[src/rtl/pdp8_bus_pkg.sv]
// Shared types and pin encodings for the PDP-8 nibble-serial external bus.
// Contents: controller state enum, captured-request payload struct,
// bus-cycle prefix constants, read nibble indices and address helpers.
package pdp8_bus_pkg;

    localparam int unsigned WORD_W = 12;
    localparam int unsigned PAGE_W = 6;
    localparam int unsigned SEL_W  = 5;
    localparam int unsigned NIB_W  = 4;
    localparam int unsigned BUS_W  = 8;

    typedef enum logic [3:0] {
        ST_IDLE,
        ST_LHI,
        ST_LLO,
        ST_IOSEL,
        ST_RD0,
        ST_RD1,
        ST_RD2,
        ST_WR0,
        ST_WR1,
        ST_WR2
    } state_e;

    // Request fields frozen at accept time.
    typedef struct packed {
        logic              we;
        logic              is_io;
        logic [WORD_W-1:0] addr;
        logic [SEL_W-1:0]  io_sel;
        logic [WORD_W-1:0] wdata;
    } xfer_t;

    // Address latch cycles: bit7=1 opens the external latch.
    localparam logic [1:0] PFX_LHI   = 2'b11;
    localparam logic [1:0] PFX_LLO   = 2'b10;
    // IO select cycle.
    localparam logic [2:0] PFX_IOSEL = 3'b011;
    // Write cycles; WR2 commits the assembled word.
    localparam logic [2:0] PFX_WR0   = 3'b000;
    localparam logic [2:0] PFX_WR1   = 3'b001;
    localparam logic [2:0] PFX_WR2   = 3'b010;

    // Read nibble selects: 0 -> [11:8], 1 -> [7:4], 2 -> [3:0].
    localparam logic [1:0] NIB_HI  = 2'd0;
    localparam logic [1:0] NIB_MID = 2'd1;
    localparam logic [1:0] NIB_LO  = 2'd2;

    localparam logic [BUS_W-1:0] BUS_IDLE = 8'h00;

    // High (page) half of a word address.
    function automatic logic [PAGE_W-1:0] page_of(input logic [WORD_W-1:0] a);
        return a[WORD_W-1 -: PAGE_W];
    endfunction

    // Low (offset) half of a word address.
    function automatic logic [PAGE_W-1:0] offs_of(input logic [WORD_W-1:0] a);
        return a[PAGE_W-1:0];
    endfunction

endpackage

[src/rtl/pdp8_membus_ctrl.sv]
// Sequencer turning 12-bit CPU word requests into nibble-serial cycles on
// the 8-pin external bus (memory via off-chip address latch + SRAM, IO via
// an IO-select cycle). Tracks the last latched page so a repeated page can
// skip the LATCH_HI cycle.
// Ports:
//   clk, rst_n            clock, async active-low reset
//   req, we, is_io        request valid / write select / IO select
//   addr, io_sel, wdata   request payload, captured on accept
//   ready                 idle, a request may be accepted
//   done                  one-cycle completion pulse
//   rdata                 last completed read word
//   bus_out, bus_in       pin bus drive / pin nibble input
module pdp8_membus_ctrl
    import pdp8_bus_pkg::*;
#(
    parameter bit HI_CACHE = 1'b1
) (
    input  logic              clk,
    input  logic              rst_n,
    input  logic              req,
    input  logic              we,
    input  logic              is_io,
    input  logic [WORD_W-1:0] addr,
    input  logic [SEL_W-1:0]  io_sel,
    input  logic [WORD_W-1:0] wdata,
    output logic              ready,
    output logic              done,
    output logic [WORD_W-1:0] rdata,
    output logic [BUS_W-1:0]  bus_out,
    input  logic [NIB_W-1:0]  bus_in
);

    state_e                  state_q, state_d;
    xfer_t                   xfer_q, xfer_d;
    logic [PAGE_W-1:0]       hi_q, hi_d;
    logic                    hi_vld_q, hi_vld_d;
    logic [2*NIB_W-1:0]      rd_buf_q, rd_buf_d;
    logic [WORD_W-1:0]       rdata_q, rdata_d;
    logic                    done_q, done_d;
    logic                    ready_q, ready_d;
    logic [BUS_W-1:0]        bus_q, bus_d;
    logic                    hit_c;

    // Pin encoding of the bus cycle driven while in a given state.
    function automatic logic [BUS_W-1:0] bus_enc(input state_e st, input xfer_t x);
        logic [BUS_W-1:0] enc;
        enc = BUS_IDLE;
        case (st)
            ST_LHI:   enc = {PFX_LHI, page_of(x.addr)};
            ST_LLO:   enc = {PFX_LLO, offs_of(x.addr)};
            ST_IOSEL: enc = {PFX_IOSEL, x.io_sel};
            ST_RD0:   enc = {1'b0, NIB_HI, 5'b0};
            ST_RD1:   enc = {1'b0, NIB_MID, 5'b0};
            ST_RD2:   enc = {1'b0, NIB_LO, 5'b0};
            ST_WR0:   enc = {PFX_WR0, 1'b1, x.wdata[3:0]};
            ST_WR1:   enc = {PFX_WR1, 1'b1, x.wdata[7:4]};
            ST_WR2:   enc = {PFX_WR2, 1'b1, x.wdata[11:8]};
            default:  enc = BUS_IDLE;
        endcase
        return enc;
    endfunction

    // Page hit: the external latch already holds this address's high half.
    assign hit_c = HI_CACHE && hi_vld_q && (page_of(addr) == hi_q);

    // Next-state, payload capture, read assembly and next output values.
    always_comb begin
        state_d  = state_q;
        xfer_d   = xfer_q;
        hi_d     = hi_q;
        hi_vld_d = hi_vld_q;
        rd_buf_d = rd_buf_q;
        rdata_d  = rdata_q;

        case (state_q)
            ST_IDLE: begin
                if (req) begin
                    xfer_d.we     = we;
                    xfer_d.is_io  = is_io;
                    xfer_d.addr   = addr;
                    xfer_d.io_sel = io_sel;
                    xfer_d.wdata  = wdata;
                    if (is_io) begin
                        state_d = ST_IOSEL;
                    end else if (hit_c) begin
                        state_d = ST_LLO;
                    end else begin
                        state_d = ST_LHI;
                    end
                end
            end
            ST_LHI: begin
                hi_d     = page_of(xfer_q.addr);
                hi_vld_d = 1'b1;
                state_d  = ST_LLO;
            end
            ST_LLO, ST_IOSEL: begin
                state_d = xfer_q.we ? ST_WR0 : ST_RD0;
            end
            ST_RD0: begin
                rd_buf_d[2*NIB_W-1 -: NIB_W] = bus_in;
                state_d = ST_RD1;
            end
            ST_RD1: begin
                rd_buf_d[NIB_W-1:0] = bus_in;
                state_d = ST_RD2;
            end
            ST_RD2: begin
                // Publish the whole word at once so rdata stays stable mid-read.
                rdata_d = {rd_buf_q, bus_in};
                state_d = ST_IDLE;
            end
            ST_WR0:  state_d = ST_WR1;
            ST_WR1:  state_d = ST_WR2;
            ST_WR2:  state_d = ST_IDLE;
            default: state_d = ST_IDLE;
        endcase

        done_d  = (state_q == ST_RD2) || (state_q == ST_WR2);
        ready_d = (state_d == ST_IDLE);
        bus_d   = bus_enc(state_d, xfer_d);
    end

    // State and registered outputs.
    always_ff @(posedge clk or negedge rst_n) begin
        if (!rst_n) begin
            state_q  <= ST_IDLE;
            xfer_q   <= '0;
            hi_q     <= '0;
            hi_vld_q <= 1'b0;
            rd_buf_q <= '0;
            rdata_q  <= '0;
            done_q   <= 1'b0;
            ready_q  <= 1'b1;
            bus_q    <= BUS_IDLE;
        end else begin
            state_q  <= state_d;
            xfer_q   <= xfer_d;
            hi_q     <= hi_d;
            hi_vld_q <= hi_vld_d;
            rd_buf_q <= rd_buf_d;
            rdata_q  <= rdata_d;
            done_q   <= done_d;
            ready_q  <= ready_d;
            bus_q    <= bus_d;
        end
    end

    assign ready   = ready_q;
    assign done    = done_q;
    assign rdata   = rdata_q;
    assign bus_out = bus_q;

endmodule

[config.mk]
export PLATFORM = ihp-sg13g2
export DESIGN_NAME = pdp8_membus_ctrl
export DESIGN_NICKNAME = d
export VERILOG_FILES = /design/src/rtl/pdp8_bus_pkg.sv /design/src/rtl/pdp8_membus_ctrl.sv
export SDC_FILE = /design/constraint.sdc
export NUM_CORES = 1
export LEC_CHECK = 0
export ABC_AREA = 1
export BUFFER_PORTS_ARGS = -buffer_cell sg13g2_buf_4
export CAP_MARGIN = 20
export CORE_ASPECT_RATIO = 0.9
export CORE_UTILIZATION = 59
export CTS_BUF_LIST = sg13g2_buf_16
export CTS_CLUSTER_DIAMETER = 100
export CTS_CLUSTER_SIZE = 7
export DETAILED_ROUTE_END_ITERATION = 12
export GPL_TIMING_DRIVEN = 0
export PLACE_DENSITY = 0.92
export SYNTH_ARGS = -nofsm -noshare
export SYNTH_HDL_FRONTEND = slang
export SYNTH_SLANG_ARGS = --single-unit
export TNS_END_PERCENT = 10
[constraint.sdc]
create_clock -name clk -period 1.85 [get_ports clk]
set_input_delay 0.0925 -clock clk [delete_from_list [all_inputs] [get_ports clk]]
set_output_delay 0.0925 -clock clk [all_outputs]
set_load 0.01 [all_outputs]
==> results.txt, run 1 <==
* Category of the critical setup timing path: flip-flop to flip-flop
- Clock tree from TritonCTS: done
- STA puts the critical path data required time at 1950 ps.
- Critical Path End Type: flip-flop
- Effective utilization at floorplan: 0.6091
- After detailed routing, the number of vias per cell comes to 5.775.
* Flop2flop setup slack: 220 ps
* Clock-pin slew reported for the worst setup and hold paths after clock tree synthesis: 20 ps
- Upper clock frequency limit: 0.6130 GHz
- Summed over all nets, the half-perimeter wirelength after detailed placement is 8074 um.
- Number of primary I/O pins: 60
- The number of cells on the worst reg-to-reg path is 14.
* Total non-filler cell area in the finished layout: 7552 um^2
- Fin. Hold Viols: 0
- Count leader, synth: sg13g2_nand2_1
- Summing all flip-flop and latch instances after layout gives 3478 um^2.
- Headroom to the max-slew limit came out at 0.8580.
* Arrival @ worst endpoint: 1730 ps
- The design received a total of 0 well taps at floorplan.
- The H-tree was split into 4 levels.
* Worst slack at placement: -28.40 ps
- In this run the power density over the cells is 893.2 nW/um^2.
- The netlist uses 22 different library cells.
- Series of cell instances along the critical path: nor2_2 -> inv_2 -> nor2b_2 -> nand2_2 -> buf_8 -> buf_2 -> buf_16 -> buf_2 -> buf_4 -> buf_2 -> a21oi_1 -> nand2_1 -> nor2b_1 -> nand2_1
* DR pass1 iterations: 4
* Synthesized area per cell: 18.16 um^2
- Leakage power of the design: 189.5 nW
- Setup repair after global routing missed its margin: no
* Width of the chip: 138.6 um
- DRT antenna net count: 0
- Of the cells placed in the final design, the portion with a size suffix greater than 1 is 0.2370.
* Cts hold-fix bufs: 0
- CTS saw 71 sinks.
- Largest net degree at the start of global routing: 17
* Global-route wire length before repair: 16780 um
- Quantity of I/O buffers inserted on ports: 59
- Vias in the first global route: 2548
- The run finished, with violations left.
* Top delay family on crit path: buffers and inverters
- For this run, the register share of the synthesized area comes to 0.6099.
- Endpoints failing setup: 0
- Failing checks: fanout limit
- The share of synthesized area in the top cell type comes to 0.6099.
* Overall via count from detail_route: 2437
- Number of buffers on the longest clock path: 2
* Maximum cell stage delay along the critical path: 240 ps
- In the post-synthesis netlist, the biggest area contributors are sg13g2_dfrbpq_1 (61%), sg13g2_nand2_1 (9.9%), sg13g2_mux2_1 (7.0%).
- In the global route stage, overall resource usage came out at 0.08821.
- The tool flagged a number of max-cap violations equal to 0.
- TritonCTS Buffers: 17
- Synthesis produced a netlist whose cell count is 314.
* Count of final max-slew check failures: 0
- Post-route clock skew: 16.34 ps
- Most numerous cell types in the synthesized netlist: sg13g2_nand2_1 (78), sg13g2_dfrbpq_1 (71), sg13g2_inv_1 (35)
- For this run, the number of Yosys warnings is 1.
- The filler cells instantiated in the layout total 329.
* Final critical-path required period: 1631 ps
- Number of synthesized register bits: 71
- Dividing the final minimum period by the clock period gives 0.8818.
- The largest individual stage delay along the critical path comes from the cell sg13g2_dfrbpq_1.
- Inserted Diodes: 0
- Instance area at placement: 6726 um^2
* Worst setup path endpoint: bus_out[3]
- 1st-iter DRT viols: 213
- In this run the vertical extent of the chip is 128.3 um.
* Cell area after technology mapping: 5703 um^2
- In this run the critical register-to-register path is launched from state_q[1].
- The worst hold path belongs to the class primary input to flip-flop.
- Dominant cell type by area after synthesis: sg13g2_dfrbpq_1
* Die area: 17780 um^2
* Most frequently used flop master after synthesis: sg13g2_dfrbpq_1
- The endpoint identified for the worst register-to-register timing path is bus_out[3].
- Global routing finished with a remaining overflow of 0.
- Wirelength, routed: 10820 um
- Tracing the worst setup path back leads to its startpoint at state_q[1].
* Crit path depth: 14
- TNS Setup: 0 ps
* Startpoint type of the worst setup path: flip-flop
- The max-fanout violation count came to 1.
- CP max FO: 8
* Setup ws final: 218.6 ps
- CTS Root Buffer Type: sg13g2_buf_16
- After floorplanning, the core was divided into 24 placement rows.
- Number of DRC violations after detailed routing: 0
- Antenna violations before repair: 0
- Buf+Inv Stages, Crit Path: 7
- Hold timing on the final database bottoms out at a slack of 49.82 ps.
* Worst-Skew Late Latency: 220 ps
- Average detailed-routed wire length per instance: 25.64 um
- Routability Congestion: 0.4935
- At the pin with the least slew margin, the transition time is 356.1 ps.
- The multi-input combinational cells in the finished layout cover a total of 1854 um^2.
- Compared with the post-synthesis result, the final layout area differs by 32.42%.
- NumNets Final: 453
- Among the stages of the critical path, the cell type that occurs most often is sg13g2_buf_2.
- VDD IR max: 0.007832 V
* CORE AREA: 9362 um^2
- Net count of the mapped netlist: 352
## sequential cells by signal, indices dropped and copies added, names as in the netlist
register  count
bus_out       8
ready         1
rdata        12
xfer_q       30
hi_vld_q      1
done          1
hi_q          6
state_q       4
rd_buf_q      8
## placed cells by master, fill, tap and decap left out
cell type	count
sg13g2_nand2_1	78
sg13g2_dfrbpq_1	71
sg13g2_buf_4	62
sg13g2_inv_1	44
sg13g2_o21ai_1	34
sg13g2_mux2_1	22
sg13g2_buf_1	22
sg13g2_nor2_1	18
sg13g2_buf_16	18
sg13g2_nand3_1	15
sg13g2_a21oi_1	8
sg13g2_nor2b_1	5
sg13g2_inv_2	4
sg13g2_nor2_2	4
sg13g2_nand2b_1	3
sg13g2_nor2b_2	3
sg13g2_buf_2	3
sg13g2_nand2_2	2
sg13g2_buf_8	2
sg13g2_xor2_1	1
sg13g2_nor3_2	1
sg13g2_nor4_2	1
sg13g2_a21o_1	1
## layout make-up
cell class,instances,share of cell area
Clock inverter,9,0.006487
Multi-Input combinational cell,196,0.2456
Sequential cell,71,0.4606
Clock buffer,17,0.1021
Inverter,39,0.02907
Timing Repair Buffer,82,0.1362
Buffer,8,0.01994
## cells by family after synthesis
group | count (synthesis) | share of synthesized area
AOI/OAI and AO/OA | 43 | 0.06904
and+or+nand+nor | 130 | 0.1836
buffers and inverters | 47 | 0.06491
xor gates and xnor gates | 1 | 0.002545
DFF | 71 | 0.6099
muxes | 22 | 0.07000
## report_power, final
group          internal, mW  switching [mW]
combinational         0.788           0.859
sequential             3.06           0.183
clock                  1.34           0.522
## per-layer routing
metal | up-vias | wire length, um | global-route usage
Metal1 | 1269 | - | -
Metal2 | 1096 | 5505 | 0.2309
Metal3 | 72 | 4862 | 0.1360
Metal4 | 0 | 451 | 0
Metal5 | - | 0 | 0
## metrics by stage
step           std cells  power, mW  utilization
2_1_floorplan        314      4.220            -
3_3_place_gp         373      4.728       0.7006
3_5_place_dp         396      4.864       0.7184
4_1_cts              422      6.771       0.8062
5_1_grt              422      7.035       0.8066
6_report             422      6.745       0.8066
## worst min path at each step
stage | startpoint | end | slack [ps] | cells past startpoint
floorplan | rst_n | bus_out[0] | 190 | 0
global placement | bus_in[2] | rd_buf_q[6] | 260 | 3
detailed placement | bus_in[2] | rd_buf_q[6] | 270 | 3
CTS | bus_in[2] | rd_buf_q[6] | 40 | 3
global route | we | xfer_q[30] | 10 | 2
finish | bus_in[2] | rd_buf_q[6] | 50 | 3
## worst min-delay path, cell delays in order
cell            delay (ps)
sg13g2_buf_4            60
sg13g2_nand2_1          30
sg13g2_o21ai_1          40
## what timing repair did
| action | CTS | global route |
|---|---|---|
| endpoints found under the setup margin | 3 | 5 |
| resized for setup | 1 | 2 |
| setup buffers | 0 | 0 |
No activity file was read; power rests on OpenSTA's default activity.
==> inputs of run 2 (changes only) <==
- CORE_UTILIZATION: 59 -> 50
- CTS_CLUSTER_DIAMETER: 100 -> 80
- PLACE_DENSITY: 0.92 -> 0.84
- clock period: 1.85 -> 1.4 ns (I/O delays scaled with it)
==> results.txt, run 2 (same netlist as run 1, synthesis figures left out) <==
- The flow ran to the end, but the final reports show violations.
- Failing checks: fanout limit
- Upper clock frequency limit: 0.7502 GHz (+22%)
- Worst rel slew slack: 0.8911 (+0.03311)
- The y dimension of the die came to 136.3 um (+6.3%).
- DRT antenna net count: 0 (unchanged)
- The number of max-slew violations in the final report is 0 (unchanged).
- STA classifies the critical path endpoint as a flip-flop.
- In the layout the commonest cells are sg13g2_nand2_1 (76), sg13g2_dfrbpq_1 (69), sg13g2_buf_4 (64), sg13g2_inv_1 (44), sg13g2_o21ai_1 (34).
- More flip-flops sit in one register than any other, and that register is xfer_q.
* Final critical-path required period: 1333 ps (-298.4 ps)
- Data required time at the worst endpoint: 1500 ps (-450 ps)
- The length of routed Metal4 wiring came to 308 um (-32%).
* Endpoints failing setup: 0 (unchanged)
- TritonCTS built the clock tree.
* NumNets Final: 458 (+1.1%)
* Layout cell share with drive strength beyond 1: 0.2740 (+0.03704)
- The global-route congestion overflow total came to 0 (unchanged).
* Worst-Skew Late Latency: 220 ps (about the same)
- Arrival @ worst endpoint: 1430 ps (-300 ps)
- Total GRT Usage: 0.07798 (-0.01023)
* Number of buffers on the longest clock path: 2 (unchanged)
- CTS HTree Levels: 4 (unchanged)
* Clock power frac: 0.273 (-0.003)
- The via count is 2397 (-1.6%).
* Leading cell type in the layout, fill and taps excluded: sg13g2_nand2_1
* Inserted Diodes: 0 (unchanged)
* Routability Congestion: 0.4944 (+0.18%)
- The detailed-route wire length per cell was 25.42 um (-0.83%).
* CORE AREA: 10990 um^2 (+17%)
* Die area: 20120 um^2 (+13%)
* Power dissipated by switching net loads: 2.081 mW (+33%)
- Final Cycle Share: 0.9521 (+0.07030)
- The number of optimization iterations in the first detailed-route pass came to 4 (unchanged).
- Switching part of the total: 0.2303 (-0.001705)
* Clock sink total: 71 (unchanged)
- The number of tap cells inserted was 0 (unchanged).
* Effective utilization at floorplan: 0.5188 (-0.09029)
* Wirelength, routed: 10860 um (+0.34%)
- The highest fanout seen on the critical path was 8 (unchanged).
- Number of vias per cell after detailed routing: 5.614 (-2.8%)
- The number of top-level design ports is 60 (unchanged).
- Metal3 routed WL: 4934 um (+1.5%)
- The die extent in x came to 147.6 um (+6.4%).
- Filler Cell Count: 483 (+47%)
- Instance area at placement: 6719 um^2 (-0.11%)
- TritonCTS Buffers: 17 (unchanged)
- The area taken by flip-flops and latches came to 3482 um^2 (+0.10%).
- In this run the clock root is driven by a sg13g2_buf_16.
- Placement row count: 26 (+8.3%)
* Quantity of I/O buffers inserted on ports: 59 (unchanged)
- Fin. Hold Viols: 0 (unchanged)
- The initial antenna violation count was 0 (unchanged).
* Startpoint type of the worst setup path: flip-flop
- The standby leakage power is 278.2 nW (+47%).
* Top layer used by detailed routing: Metal4
* WL Metal2: 5614 um (+2.0%)
* VDD IR max: 0.01658 V (+110%)
* Largest net degree at the start of global routing: 17 (unchanged)
- The multi-input combinational cell area is 1896 um^2 (+2.3%).
- The clock slew seen by the registers of the worst setup and hold paths was 20 ps (about the same).
- The half-perimeter wire length after placement came to 8248 um (+2.2%).
- Transition time at the pin with the least slew margin: 273.1 ps (-83.03 ps)
- The number of global-route vias before repair came to 2572 (+0.94%).
- The count of unresolved DRC violations after routing was 0 (unchanged).
- 1st-iter DRT viols: 148 (-31%)
- Max reg flops: 30 (unchanged)
- Total power density per cell area: 1169 nW/um^2 (+31%)
- The final instance area is 7729 um^2 (+2.4%).
* Share of total power in sequential cells: 0.474 (-0.006)
- The global-route wire length before repair was 16830 um (+0.30%).
- The max-fanout violation count is 1 (unchanged).
- The internal cell power came to 6.955 mW (+34%).
* Share of total power in combinational logic: 0.253 (+0.009)
- Category of the critical setup timing path: flip-flop to flip-flop
- Final hold slack: 30.66 ps (-19.16 ps)
* Number of maximum-capacitance constraint violations: 0 (unchanged)
- The area growth from synthesis to layout is 35.54%.
- Hold WC Path Type: primary input to flip-flop
* Post-route clock skew: 13.06 ps (-3.281 ps)
run 2: changes by cell type in the layout (fill, tap and decap cells not counted), sizes merged:
cell / delta
buf: +3
dlygate4sd3: +2
run 2: worst max-delay path, cell delays in order, from the launching register on:
cell and delay (ps):
sg13g2_dfrbpq_2 210, sg13g2_nor2_2 40, sg13g2_inv_2 40, sg13g2_nor2b_2 30, sg13g2_nand2_2 50, sg13g2_buf_4 100, sg13g2_buf_4 120, sg13g2_buf_4 110
sg13g2_buf_4 110, sg13g2_mux2_1 190, sg13g2_nor2b_1 100, sg13g2_nor2_2 70, sg13g2_nand2_1 50
run 2: per-stage QoR:
stage	TNS, ps	util	setup slack, ps	total power [mW]	cells
floorplan	0	-	337.0	5.576	314
global placement	0	0.5967	117.5	6.261	373
detailed placement	-4853	0.6113	-493.8	6.424	395
CTS	0	0.6925	3.305	8.994	422
global route	-3.042	0.7032	-3.042	9.424	427
finish	0	0.7032	67.01	9.036	427
run 2: area by class of cell:
cell class                      instances  share of cell area
Multi-Input combinational cell        196              0.2453
Buffer                                  8             0.02066
Clock inverter                          9            0.006338
Timing Repair Buffer                   87              0.1491
Inverter                               39             0.02840
Clock buffer                           17             0.09977
Sequential cell                        71              0.4505
run 2: worst paths after layout:
kind / cells past startpoint / end / from / slack [ps]
worst max-delay path: 12 / bus_out[4] / state_q[1] / 70
worst min-delay path: 3 / rd_buf_q[7] / bus_in[3] / 30
worst max register to register: 12 / bus_out[4] / state_q[1] / 70
worst min register to register: 1 / hi_vld_q / hi_vld_q / 290
max in group asynchronous: 4 / bus_out[5] / rst_n / 630
min in group asynchronous: 2 / xfer_q[21] / rst_n / 210
run 2: what timing repair did:
item,in CTS,in global routing
hold buffers,0,2
setup buffers,1,3
endpoints found under the setup margin,17,7
gates resized for setup,17,12
pin swaps,0,4
endpoints found under the hold margin,0,2
run 2: metal layers:
layer   track usage  vias to the layer above
Metal2       0.1921                     1061
Metal4    0.0004749                        0
Metal3       0.1278                       56
Metal5            0                        -
Metal1            -                     1280
run 2: power by group through the flow:
stage               combinational (mW)  sequential [mW]  clock (mW)
finish                            2.28             4.29        2.47
global route                      2.51             4.34        2.57
floorplan                         1.30             4.28           0
CTS                               2.21             4.29        2.49
global placement                  1.99             4.27           0
detailed placement                2.12             4.30           0
==> inputs of run 3 (changes only) <==
- ABC_AREA: 1 -> not set
- PLACE_DENSITY: 0.84 -> not set
- PLACE_DENSITY_LB_ADDON: not set -> 0.3
==> results.txt, run 3 <==
- The half-perimeter wire length after placement came to 8011 um (-2.9%).
- The summed instance area of the synthesized netlist is 5610 um^2 (-1.6%).
- Largest register by flop count: xfer_q
- The multi-input combinational cell area is 2192 um^2 (+16%).
- The via count is 2379 (-0.75%).
- The number of nets with antenna violations after detailed routing is 0 (unchanged).
- The number of hold violations in the final report is 0 (unchanged).
- Count leader, synth: sg13g2_dfrbpq_1
* Dominant combinational cell family by area after synthesis: multiplexers
- Growth of design area from synthesis to finish: 36.48%
* GRT overflow: 0 (unchanged)
* Max reg flops: 25 (-17%)
- The clock slew seen by the registers of the worst setup and hold paths is 20 ps (about the same).
* Worst-Skew Late Latency: 210 ps (about the same)
- CTS Root Buffer Type: sg13g2_buf_16
* Category of the critical setup timing path: flip-flop to flip-flop
- The power density of the placed cells is 1180 nW/um^2 (+0.95%).
- Final critical-path required period: 1364 ps (+30.93 ps)
- The core area came to 10940 um^2 (-0.43%).
- The checks that failed: fanout limit.
* Flop2flop setup slack: 40 ps (-30 ps)
- The area enclosed by the die boundary was 19870 um^2 (-1.2%).
- The xor and xnor area share after synthesis was 0.01811 (+0.01557).
- The final setup TNS is 0 ps (unchanged).
- Hold WC Path Type: primary input to flip-flop
- The post-detailed-routing wire length came to 10710 um (-1.3%).
- STA classifies the critical path endpoint as a flip-flop.
- Share of total power in sequential cells: 0.453 (-0.021)
- The internal cell power was 6.967 mW (+0.18%).
- The number of vias per cell after detailed routing is 6.195 (+10%).
- Dominant cell type by area after synthesis: sg13g2_dfrbpq_1
- The number of placement rows is 26 (unchanged).
- The pin count of the biggest net entering global routing came to 17 (unchanged).
- The area after detailed placement was 6619 um^2 (-1.5%).
* Vertical die dimension: 135.5 um (-0.61%)
* Total GRT Usage: 0.07758 (-0.0003953)
- The initial core utilization is 0.5126 (-0.006219).
- Switching part of the total: 0.2289 (-0.001348)
- The required time at the worst-slack endpoint is 1480 ps (-20 ps).
* CP max FO: 8 (unchanged)
* Worst rel slew slack: 0.8930 (+0.001944)
- The CTS buffer count was 17 (unchanged).
- Number of DRC violations after detailed routing: 0 (unchanged)
- The mean cell area of the mapped netlist came to 21.17 um^2 (+17%).
- The count of buffers from port buffering is 58 (-1.7%).
- DR pass1 iterations: 4 (unchanged)
- Number of buffers on the longest clock path: 2 (unchanged)
- Most used cells in the layout excluding fill and tap cells: sg13g2_dfrbpq_1 (66), sg13g2_buf_4 (59), sg13g2_mux2_1 (43), sg13g2_buf_1 (26), sg13g2_inv_1 (23)
- The worst path arrival time is 1450 ps (+20 ps).
* NumNets Final: 410 (-10%)
- Setup repair after global routing missed its margin: yes
* Count of final max-slew check failures: 0 (unchanged)
- The total of endpoints with negative setup slack in the final report is 0 (unchanged).
- Average detailed-routed wire length per instance: 27.89 um (+9.7%)
- The number of storage elements in the synthesis netlist was 66 (-7.0%).
- Filler Cell Count: 483 (unchanged)
- Share of total power in combinational logic: 0.275 (+0.022)
* Leading cell type in the layout, fill and taps excluded: sg13g2_dfrbpq_1
- Yosys top cell area share: 0.5763 (-0.03360)
- The cell count after synthesis came to 265 (-16%).
* Register area: 3233 um^2 (-7.1%)
- Run status: finished with violations
- Clock tree from TritonCTS: done
- Number of max-fanout violations in the final report: 1 (unchanged)
- The most used flip-flop cell after synthesis is sg13g2_dfrbpq_1.
* Antenna violations before repair: 0 (unchanged)
- The number of diodes added for antenna fixing is 0 (unchanged).
- Transition time at the pin with the least slew margin: 268.2 ps (-4.875 ps)
* Ranking of synthesized cells by area: sg13g2_dfrbpq_1 (58%), sg13g2_mux2_1 (14%), sg13g2_o21ai_1 (3.2%)
* VDD IR max: 0.02637 V (+59%)
- Total non-filler cell area in the finished layout: 7657 um^2 (-0.94%)
- Cts hold-fix bufs: 0 (unchanged)
- The sequential fraction of the synthesis area was 0.5763 (-0.03360).
- The count of synthesis-stage warnings from yosys is 1 (unchanged).
* CTS HTree Levels: 4 (unchanged)
- The DRC violation total after the first TritonRoute iteration is 158 (+6.8%).
- Clock sink total: 66 (-7.0%)
- The number of global-route vias before repair is 2513 (-2.3%).
* Routability Congestion: 0.5207 (+5.3%)
- The number of distinct library cell variants in the gate-level netlist after synthesis was 30 (+36%).
* Global-route wire length before repair: 16820 um (about the same)
- Net count of the mapped netlist: 303 (-14%)
- The clock power share was 0.273 (about the same).
- Complex-gate fraction of the synthesized area: 0.07858 (+0.009541)
* Number of tap cells inserted: 0 (unchanged)
- Leakage power of the design: 277.1 nW (-0.40%)
- Upper clock frequency limit: 0.7332 GHz (-2.3%)
- Fraction of the mapped netlist area in simple logic gates: 0.1290 (-0.05454)
- Width of the chip: 146.7 um (-0.62%)
- The fraction of layout instances using a drive strength above 1 was 0.2917 (+0.01766).
* Power dissipated by switching net loads: 2.068 mW (-0.58%)
- Number of maximum-capacitance constraint violations: 0 (unchanged)
- Fraction of synthesized area in multiplexers: 0.1569 (+0.08686)
* Final Cycle Share: 0.9742 (+0.02209)
* Post-route clock skew: 9.393 ps (-3.669 ps)
- The worst setup path is launched from a flip-flop.
- Number of primary I/O pins: 60 (unchanged)
* Most numerous cell types in the synthesized netlist: sg13g2_dfrbpq_1 (66), sg13g2_mux2_1 (43), sg13g2_o21ai_1 (20)
run 3: cell types whose count changed in the layout (fill, tap and decap cells not counted), sizes merged, moves of 5 or more:
cell,before,now
a221oi,0,7
buf,110,122
dfrbpq,71,66
inv,48,23
mux2,22,48
nand2,80,13
nand4,0,12
nor2,22,5
o21ai,34,20
run 3: cells by family (layout without fill, tap and decap cells):
group | Yosys count | in the layout
simple gates | 75 | 75
buf+inv | 26 | 145
flops | 66 | 66
mux | 48 | 48
compound gates | 43 | 43
xor+xnor | 7 | 7
run 3: path summary, 6_finish.rpt:
kind	startpoint	endpoint	depth (start not counted)
setup / recovery	state_q[0]	bus_out[5]	11
hold / removal	wdata[7]	xfer_q[7]	3
setup reg to reg	state_q[0]	bus_out[5]	11
hold reg to reg	hi_vld_q	hi_vld_q	1
max in group asynchronous	rst_n	xfer_q[11]	4
min in group asynchronous	rst_n	rdata[2]	3
run 3: worst max-delay path: stages, from the launching register on:
cell	delay [ps]
sg13g2_dfrbpq_1	180
sg13g2_buf_8	80
sg13g2_buf_16	70
sg13g2_or2_2	130
sg13g2_nor4_2	120
sg13g2_buf_1	100
sg13g2_buf_1	70
sg13g2_buf_1	70
sg13g2_buf_1	80
sg13g2_mux2_1	110
sg13g2_nand4_1	110
sg13g2_a21oi_2	90
run 3: per-layer routing:
| layer | routed length, um | GRT usage |
|---|---|---|
| Metal2 | 5565 | 0.1988 |
| Metal3 | 4861 | 0.1211 |
| Metal4 | 269 | 0.001201 |
| Metal5 | 14 | 0 |
run 3: cell type report:
class | instances | area share
Sequential cell | 66 | 0.4223
Timing Repair Buffer | 88 | 0.1486
Buffer | 17 | 0.02583
Inverter | 9 | 0.006398
Clock buffer | 17 | 0.1007
Multi-Input combinational cell | 173 | 0.2863
Clock inverter | 14 | 0.009953
run 3: power by group through the flow:
stage	Combinational [mW]	Sequential [mW]	Clock (mW)
after global routing	2.70	4.15	2.57
after global placement	2.18	4.08	0
after detailed placement	2.30	4.10	0
after floorplan	1.48	4.07	0
final	2.48	4.09	2.46
after CTS	2.42	4.09	2.48
run 3: per-stage QoR:
stage	util	power (mW)	setup slack [ps]	std cells	hold WS [ps]
global route	0.6996	9.424	-79.33	384	25.05
finish	0.6996	9.036	36.08	384	22.92
floorplan	-	5.544	290.1	265	165.6
global placement	0.5895	6.260	124.4	323	231.0
detailed placement	0.6048	6.400	-432.6	346	231.5
CTS	0.6920	8.995	-22.37	383	9.769
run 3: repair_timing:
action,in CTS,in global routing
pin swaps,3,4
setup buffers,7,1
setup endpoints to repair,27,25
gates resized for setup,10,12
